$ cat config.mk
export PLATFORM = ihp-sg13g2
export DESIGN_NAME = tff_count_ctrl
export DESIGN_NICKNAME = d
export VERILOG_FILES = /design/src/rtl/tff_count_ctrl.sv
export SDC_FILE = /design/constraint.sdc
export NUM_CORES = 1
export LEC_CHECK = 0
export BUFFER_PORTS_ARGS = -buffer_cell sg13g2_buf_2
export CAP_MARGIN = 20
export CORE_AREA = 25 25 88 91
export DETAILED_ROUTE_END_ITERATION = 10
export DIE_AREA = 0 0 113 116
export PLACE_DENSITY = 0.61
export SLEW_MARGIN = 20
export SYNTH_ARGS = -nofsm -noshare
export SYNTH_HDL_FRONTEND = slang
export SYNTH_SLANG_ARGS = --single-unit
$ cat constraint.sdc
create_clock -name clk -period 1.9 [get_ports clk]
set_clock_uncertainty 0.15 [all_clocks]
set_input_delay 0.095 -clock clk [delete_from_list [all_inputs] [get_ports clk]]
set_output_delay 0.095 -clock clk [all_outputs]
set_load 0.02 [all_outputs]
$ cat src/rtl/tff_count_ctrl.sv
// Start/stop modulo counter built from a bank of toggle flip-flops.
// A three-state sequencer derives the per-bit toggle enables from the current bank value.

module t_ff (
    input  logic clk,
    input  logic reset,
    input  logic t,
    output logic q
);
    always_ff @(posedge clk or posedge reset) begin
        if (reset)
            q <= 1'b0;
        else if (t)
            q <= ~q;
    end
endmodule

module tff_count_ctrl #(
    parameter int WIDTH = 4
) (
    input  logic             clk,
    input  logic             reset,
    input  logic             start,
    input  logic             stop,
    input  logic             dir,
    input  logic             one_shot,
    input  logic [WIDTH-1:0] limit,
    output logic [WIDTH-1:0] count,
    output logic             busy,
    output logic             done,
    output logic             wrap
);
    typedef enum logic [1:0] {IDLE, RUN, DONE} state_t;

    state_t           state, state_nxt;
    logic [WIDTH-1:0] lim_r;
    logic             dir_r, os_r;
    logic [WIDTH-1:0] term;
    logic [WIDTH-1:0] next_count;
    logic [WIDTH-1:0] t_vec;
    logic             cap;
    logic             wrap_nxt;

    always_ff @(posedge clk or posedge reset) begin
        if (reset) begin
            state <= IDLE;
            wrap  <= 1'b0;
        end else begin
            state <= state_nxt;
            wrap  <= wrap_nxt;
        end
    end

    // Run configuration is only meaningful once a start has been accepted.
    always_ff @(posedge clk) begin
        if (cap) begin
            lim_r <= limit;
            dir_r <= dir;
            os_r  <= one_shot;
        end
    end

    always_comb begin
        state_nxt  = state;
        next_count = count;
        cap        = 1'b0;
        wrap_nxt   = 1'b0;
        term       = dir_r ? lim_r : '0;
        case (state)
            IDLE: begin
                if (start) begin
                    cap        = 1'b1;
                    state_nxt  = RUN;
                    next_count = dir ? '0 : limit;
                end
            end
            RUN: begin
                if (stop) begin
                    state_nxt = IDLE;
                end else if (count == term) begin
                    if (os_r) begin
                        state_nxt = DONE;
                    end else begin
                        next_count = dir_r ? '0 : lim_r;
                        wrap_nxt   = 1'b1;
                    end
                end else begin
                    next_count = dir_r ? count + WIDTH'(1) : count - WIDTH'(1);
                end
            end
            DONE: state_nxt = IDLE;
            default: state_nxt = IDLE;
        endcase
        // The bank can only toggle, so any new value is expressed as a bit difference.
        t_vec = count ^ next_count;
    end

    for (genvar i = 0; i < WIDTH; i++) begin : g_bank
        t_ff u_tff (
            .clk  (clk),
            .reset(reset),
            .t    (t_vec[i]),
            .q    (count[i])
        );
    end

    assign busy = (state == RUN);
    assign done = (state == DONE);
endmodule

==> results of run 1 <==
cell usage in the layout, fill, tap and decap left out, types with 2 or more instances in the layout:
cell type      instances
a21o_1                 2
a21oi_1                6
a22oi_1                5
and3_1                 2
buf_1                  6
buf_2                 19
dfrbpq_1              13
dlygate4sd3_1          6
inv_1                  8
mux2_1                 7
nand2_1                8
nand2b_1               3
nand3_1                5
nand4_1                2
nor2_1                 9
nor2b_1                5
nor3_1                 4
o21ai_1                9
or3_1                  3
tiehi                  6
xor2_1                 3
per-layer routing:
layer,global-route usage,vias to the layer above,part of all wire
Metal5,0,-,0
Metal4,0.000352,0,0.079
Metal3,0.0518,46,0.42
Metal2,0.0939,378,0.50
Metal1,-,434,-
cell type report:
type / count / area (sq um)
clock buffer: 3 / 27.2
clock inverter: 1 / 5.44
fill: 243 / 2160
inverter: 7 / 38.1
multi-input combinational: 78 / 813
sequential: 13 / 637
tie: 6 / 43.5
timing repair buffer: 28 / 287
metrics by stage:
stage | power (W) | hold WS [ns] | area [sq um]
finish | 0.00128 | 0.0480 | 1850
global route | 0.00137 | 0.0496 | 1850
CTS | 0.00128 | 0.0348 | 1850
detailed placement | 0.00118 | 0.142 | 1720
global placement | 0.00118 | 0.139 | 1720
floorplan | 0.00109 | 0.0763 | 1650
power breakdown:
part / switching (W) / internal, W
registers: 0.0000716 / 0.000523
logic: 0.000335 / 0.000256
clock network: 0.0000595 / 0.0000335
worst max-delay path, delay by kind of cell (launching register included):
family | cells | cell delay, ns
simple gates | 4 | 0.51
flops | 1 | 0.22
buf+inv | 2 | 0.32
compound gates | 2 | 0.26
registers in the layout, summed over array words and instances (netlist names):
name            flops
g_bank.u_tff.q      4
lim_r               4
state               2
dir_r               1
os_r                1
wrap                1
cells by family (layout without fill, tap and decap cells):
kind of cell | count (synthesis) | count (layout)
xor gates and xnor gates | 3 | 3
DFF | 13 | 13
and+or+nand+nor | 44 | 44
AOI/OAI and AO/OA | 24 | 24
other | 1 | 6
muxes | 7 | 7
buffers and inverters | 17 | 39
how the worst max path moves through the flow:
stage,startpoint,endpoint,slack (ns),cells after the start
after floorplan,g_bank[0].u_tff.q,g_bank[3].u_tff.q,0.56,8
after global placement,g_bank[2].u_tff.q,g_bank[3].u_tff.q,0.41,7
after detailed placement,g_bank[0].u_tff.q,g_bank[3].u_tff.q,0.38,8
after CTS,g_bank[0].u_tff.q,g_bank[3].u_tff.q,0.33,8
after global routing,g_bank[0].u_tff.q,g_bank[3].u_tff.q,0.19,8
final,g_bank[0].u_tff.q,g_bank[3].u_tff.q,0.32,8
==> metrics, run 1 <==
r2r endpoint g_bank[3].u_tff.q; largest net degree at the start of global routing 9; Metal4 wire len around 250 microns; Top Ports 17; CTS Buf Count 3; status completed; most frequent cells after synthesis 13 x dfrbpq_1, 9 x nor2_1, 9 x o21ai_1, 8 x nand2_1; Power Density approximately 700 mW/mm^2; deepest clock path buffer count 2; Slew @ Worst Pin 0.223 ns; synthesized area around 0.0016 sq mm; Period Utilization, post-route 0.831; Nets between 100 and 150; drc violations 0; RSZ-0062 raised after global routing no; wl on Metal2 1590 microns; R2R depth 8; Data arrival, critical path 1.49 ns; Reg clk slew, reported paths roughly 0.080 ns; Final Worst Setup Slack 0.321 ns; wire per inst between 20 and 25 microns; Final min period approximately 1.6 ns; mean post-synth cell area between 10 and 15 sq um; Post-CTS Setup Inserts 0; vias per std cell roughly 6.3; crit path cell chain buf_1 -> nor2b_1 -> a221oi_1 -> and4_1 -> buf_1 -> a21oi_1 -> nand3_1 -> nand3_1; dpl hpwl ~2500 microns; htree depth 1; Simple-Gate Fraction of Synth Area 0.247; first-pass GRT wire length around 5200 microns; synth unique cells 27; Data required, critical path 1.81 ns; pins over their fanout limit 0; tap cell count 0; most numerous cell in the Yosys netlist dfrbpq_1; Slew Limit Fails 0; Pre-antenna DRT Iters 4; Max-Slew Margin vs Limit 0.911; core area between 0.004 and 0.005 sq mm; YS warnings 1; Layout area overhead 15.0%; clock latency on the worst-skew pair 0.17 ns; vias approximately 860; die width between 100 and 150 microns; Setup TNS 0 ns; Yosys top cell area share 0.396; WL final between 3000 and 4000 microns; die area between 0.01 and 0.015 sq mm; Seq/Total Area, Yosys 0.396; Hold Crit Depth 3; chip height 116 microns; CTS tree built; root buffer cell buf_2; share of layout cells above drive strength 1 0.147; Antenna Cells 0; # setup viols final 0; max cap viols 0; starting density of the core 0.401; Setup CP Type reg -> reg; Post-Syn Instances 109; Worst setup EP type flop; post-synthesis compound-gate area fraction 0.152; number of global-route vias before repair 840; initial antenna violation count 0; crit path max fanout 8; CTS resizes 0; Clock Sinks 13; Fmax ~0.63 GHz; final core utilization 0.462; slowest CP cell and4_1; Cell Rows 17; Hold Path Class in -> reg; Worst Hold Path EP g_bank[0].u_tff.q; initial DRC count between 80 and 90; GP Congestion 0.471; gr usage total 0.0355; peak supply drop about 3.4 mV; Crit Reg-Reg Startpoint g_bank[0].u_tff.q; leakage 145 nW; Final Hold Vio Count 0; final cell count without fillers between 100 and 150; PortBufs 16; Worst setup SP type flop; Post-DRT Antenna Nets 0; cts hold-fix bufs 6; Crit path largest cell delay 0.25 ns; min-delay src stop; cell taking the most area after synthesis dfrbpq_1; ys flop type dfrbpq_1; largest family of logic cells by synthesized area simple AND/OR/NAND/NOR gates; fraction of synthesized area in multiplexers 0.0789; dominant cells by area after synthesis dfrbpq_1 40%, mux2_1 7.9%, o21ai_1 5.1%; R2R setup slack roughly 0.32 ns; Congestion Overflow GR 0; placed insts between 100 and 150; XOR/XNOR Fraction of Synth Area 0.0271; worst slack, placed roughly 0.38 ns; synthesized flop and latch total 13; Metal3 Routed Length 1310 microns
Note: power is estimated with default switching activity, not from simulation.
==> inputs of run 2 (changes only) <==
- clock period: 1.9 -> 1.6 ns (I/O delays scaled with it)
==> run 2 against run 1 <==
Against the previous run: hold slack got worse by 0.026 ns; flip-flop and latch count unchanged; final area increased by 0.88%; final cell count increased by 1.5%; setup slack got worse by 0.23 ns; count of clock-buffer cells in the layout unchanged; wire length increased by 4.3%; sequential share of layout area decreased by 0.30 points; utilization increased by 0.41 points; power increased by 20%; clock power increased by 20%; critical endpoint is now g_bank[1].u_tff.q; register-to-register slack got worse by 0.23 ns; largest power group unchanged.
==> metrics, run 2 (synthesis gave the netlist of run 1 again) <==
status completed; Max-Slew Margin vs Limit 0.917; Setup TNS 0 ns; sequential power share 0.466; CTS tree built; Post-DRT Antenna Nets 0; starting density of the core 0.401; largest net degree at the start of global routing 9; RSZ-0062 raised after global routing no; Antenna Cells 0; Congestion Overflow GR 0; Nets roughly 150; commonest non-fill, non-tap cell in the layout buf_2; Hold Path Class in -> reg; chip height approximately 120 microns; Final Hold Vio Count 0; Fmax between 0.6 and 0.7 GHz; Switch Pwr ~0.00056 W; Top Ports 17; Data required, critical path 1.52 ns; Reg clk slew, reported paths about 0.09 ns; peak supply drop 5.01 mV; root buffer cell buf_2; Final min period between 1.5 and 2 ns; initial antenna violation count 0; clock latency on the worst-skew pair about 0.19 ns; first-pass GRT wire length approximately 5300 microns; gr usage total 0.0378; Slew Limit Fails 0; wire per inst between 20 and 25 microns; core area 0.00401 sq mm; pins over their fanout limit 0; worst slack, placed ~0.12 ns; htree depth 1; PortBufs 16; # setup viols final 0; Pre-antenna DRT Iters 4; Setup CP Type reg -> reg; Final Worst Setup Slack roughly 0.094 ns; Layout area overhead 16.0%; Worst setup EP type flop; part of the power in the clock network 0.073; final hold slack between 0.02 and 0.025 ns; drc violations 0; tap cell count 0; Cell Rows 17; Period Utilization, post-route 0.941; Power Density approximately 820 mW/mm^2; max cap viols 0; CTS Buf Count 3; GP Congestion between 0.4 and 0.5; die width 113 microns; vias per std cell around 6; Data arrival, critical path around 1.4 ns; Post-CTS Setup Inserts 0; deepest clock path buffer count 2; leakage 141 nW; top flop regs g_bank.u_tff.q: 4 flops, lim_r: 4 flops, state: 2 flops; share of layout cells above drive strength 1 0.152; Worst setup SP type flop; Slew @ Worst Pin around 0.21 ns; initial DRC count between 70 and 80; vias around 840; Combinational Power Share 0.461; switch share 0.366; most frequent cells in the layout 20 x buf_2, 13 x dfrbpq_1, 9 x o21ai_1, 9 x nor2_1; Int Power around 0.00098 W; Clock Sinks 13; WL final approximately 3300 microns; die area around 0.013 sq mm; crit path max fanout 8; number of global-route vias before repair 829; dpl hpwl roughly 2600 microns
==> run 2: cell types whose count changed in the layout (fill, tap and decap cells not counted) <==
cell,change
buf_2,+1
buf_1,+1
==> run 2: through the flow <==
| step | instances | power (W) | utilization | cell area (sq um) |
|---|---|---|---|---|
| 4_1_cts | 138 | 0.00153 | 0.465 | 1870 |
| 3_3_place_gp | 128 | 0.00141 | 0.433 | 1730 |
| 6_report | 138 | 0.00154 | 0.466 | 1870 |
| 2_1_floorplan | 114 | 0.00129 | - | 1650 |
| 3_5_place_dp | 128 | 0.00141 | 0.433 | 1730 |
| 5_1_grt | 138 | 0.00165 | 0.466 | 1870 |
==> run 2: critical path, stage by stage, from the launching register on <==
cell,delay (ns)
dfrbpq_1,0.24
or2_1,0.14
a221oi_1,0.20
and4_1,0.25
buf_2,0.15
a21oi_2,0.07
o21ai_1,0.10
a21o_1,0.08
==> run 2: path summary, 6_finish.rpt <==
path,end,start,slack (ns),depth (start not counted)
max,g_bank[1].u_tff.q,g_bank[0].u_tff.q,0.09,7
min,g_bank[0].u_tff.q,stop,0.02,3
max reg2reg,g_bank[1].u_tff.q,g_bank[0].u_tff.q,0.09,7
min reg2reg,wrap,os_r,0.14,1
max in group asynchronous,wrap,reset,1.16,2
min in group asynchronous,g_bank[2].u_tff.q,reset,0.10,2
==> run 2: area by class of cell <==
type / count / area [sq um]
inverter: 7 / 38.1
fill: 252 / 2140
sequential: 13 / 637
clock inverter: 1 / 5.44
clock buffer: 3 / 27.2
timing repair buffer: 30 / 303
multi-input combinational: 78 / 813
tie: 6 / 43.5
==> run 2: what timing repair did <==
action / in CTS / in global routing
hold endpoints to repair: 7 / 0
resized for setup: 0 / 1
endpoints found under the setup margin: 0 / 5
hold buffers: 6 / 0
==> run 2: power by group through the flow <==
stage / sequential, W / clock (W) / combinational (W)
after floorplan: 0.000688 / 0 / 0.000606
after global placement: 0.000731 / 0 / 0.000678
after detailed placement: 0.000730 / 0 / 0.000679
after CTS: 0.000718 / 0.000117 / 0.000698
after global routing: 0.000735 / 0.000133 / 0.000784
final: 0.000718 / 0.000112 / 0.000709
==> run 2: per-layer routing <==
layer	share of wire	up-vias	routed length (microns)	GRT usage
Metal3	0.42	20	1380	0.0546
Metal4	0.036	0	118	0
Metal1	-	435	-	-
Metal2	0.54	382	1780	0.101
Metal5	0	-	0	0
==> inputs of run 3 (changes only) <==
- RECOVER_POWER: default -> 100
==> run 3 against run 2 <==
Against the previous run: critical endpoint unchanged; register-to-register slack about the same; global-route usage did not move; highest routed layer unchanged; combinational power down 3%; sequential share of layout area rose by 0.33 points; maximum frequency shrank 0.77%; critical path depth did not move; clock power about the same; wire length decreased by 0.49%; die area did not move; largest power group unchanged; utilization shrank 0.45 points; hold slack got worse by 0.011 ns; power shrank 1.1%.
==> metrics, run 3 (synthesis gave the netlist of run 1 again) <==
vias ~830; PortBufs 16; largest net degree at the start of global routing 9; final hold slack around 0.011 ns; Antenna Cells 0; Switch Pwr 0.000558 W; Congestion Overflow GR 0; initial antenna violation count 0; Data required, critical path ~1.5 ns; number of global-route vias before repair ~830; drc violations 0; peak supply drop roughly 5.2 mV; Hold Path Class in -> reg; htree depth 1; Clock Sinks 13; chip height approximately 120 microns; Power Total between 0.0015 and 0.002 W; Final Hold Vio Count 0; gr usage total 0.0378; WL final 3260 microns; most frequent cells in the layout 14 x buf_1, 13 x buf_2, 13 x dfrbpq_1; starting density of the core 0.401; Setup TNS 0 ns; die area ~0.013 sq mm; Final Worst Setup Slack roughly 0.083 ns; top flop regs g_bank.u_tff.q: 4 flops, lim_r: 4 flops, state: 2 flops; first-pass GRT wire length between 5000 and 6000 microns; final core utilization 0.461; commonest non-fill, non-tap cell in the layout buf_1; CTS Buf Count 3; Pre-antenna DRT Iters 4; status completed; share of layout cells above drive strength 1 0.0942; core area 0.00401 sq mm; Setup CP Type reg -> reg; Layout area overhead 14.9%; max cap viols 0; Power Density 823 mW/mm^2; Slew @ Worst Pin roughly 0.21 ns; leakage approximately 140 nW; Int Power between 0.0009 and 0.001 W; CTS tree built; initial DRC count 90; root buffer cell buf_2; Worst setup EP type flop; deepest clock path buffer count 2; GP Congestion between 0.4 and 0.5; Combinational Power Share 0.454; Data arrival, critical path about 1.4 ns; Cell Rows 17; Reg clk slew, reported paths around 0.090 ns; wire per inst around 24 microns; Final min period between 1.5 and 2 ns; switch share 0.367; tap cell count 0; Nets about 150; worst slack, placed 0.118 ns; RSZ-0062 raised after global routing no; Worst setup SP type flop; Post-DRT Antenna Nets 0; part of the power in the clock network 0.075; Slew Limit Fails 0; # setup viols final 0; Max-Slew Margin vs Limit 0.917; pins over their fanout limit 0; crit path max fanout 8; Period Utilization, post-route 0.948; Top Ports 17; die width between 100 and 150 microns; clock latency on the worst-skew pair about 0.19 ns; sequential power share 0.471; vias per std cell approximately 6; Fmax 0.659 GHz; Post-CTS Setup Inserts 0; dpl hpwl 2600 microns
## run 3: cell count changes in the layout (fill, tap and decap cells not counted)
cell     change
a21oi_1      +1
buf_1        +7
buf_2        -7
a21oi_2      -1
## run 3: layout make-up
type / count / area, sq um
tie cells: 6 / 43.5
clock buffers: 3 / 27.2
flip-flops and latches: 13 / 637
clock inverters: 1 / 5.44
fillers: 254 / 2160
multi-input cells: 78 / 807
repair buffers: 30 / 290
inverters: 7 / 38.1
## run 3: critical path, stage by stage (launching register included)
cell	delay, ns
dfrbpq_1	0.24
or2_1	0.14
a221oi_1	0.20
and4_1	0.25
buf_2	0.15
a21oi_1	0.09
o21ai_1	0.10
a21o_1	0.08
## run 3: power groups by stage
| stage | clock, W | combinational (W) | sequential [W] |
|---|---|---|---|
| floorplan | 0 | 0.000606 | 0.000688 |
| global placement | 0 | 0.000678 | 0.000731 |
| detailed placement | 0 | 0.000679 | 0.000730 |
| CTS | 0.000117 | 0.000698 | 0.000718 |
| global route | 0.000133 | 0.000768 | 0.000734 |
| finish | 0.000114 | 0.000691 | 0.000716 |
## run 3: per-layer routing
layer	part of all wire	track usage	vias to the layer above	wire length [microns]
Metal1	-	-	437	-
Metal2	0.55	0.101	381	1800
Metal3	0.42	0.0546	16	1370
Metal4	0.028	0	0	92
Metal5	0	0	-	0
## run 3: path summary, 6_finish.rpt
| kind | startpoint | end | slack (ns) | cells past startpoint |
|---|---|---|---|---|
| max in group asynchronous | reset | wrap | 1.16 | 2 |
| setup reg to reg | g_bank[0].u_tff.q | g_bank[1].u_tff.q | 0.08 | 7 |
| setup / recovery | g_bank[0].u_tff.q | g_bank[1].u_tff.q | 0.08 | 7 |
| hold reg to reg | os_r | wrap | 0.14 | 1 |
| min in group asynchronous | reset | g_bank[2].u_tff.q | 0.10 | 2 |
| hold / removal | stop | g_bank[0].u_tff.q | 0.01 | 3 |
## run 3: what timing repair did
action | 4_1_cts | 5_1_grt
gates resized for setup | 0 | 1
endpoints found under the hold margin | 7 | 0
hold buffers | 6 | 0
setup endpoints to repair | 0 | 5
## run 3: stage by stage
stage / cells / area [sq um]
6_report: 138 / 1850
5_1_grt: 138 / 1850
4_1_cts: 138 / 1870
3_5_place_dp: 128 / 1730
3_3_place_gp: 128 / 1730
2_1_floorplan: 114 / 1650
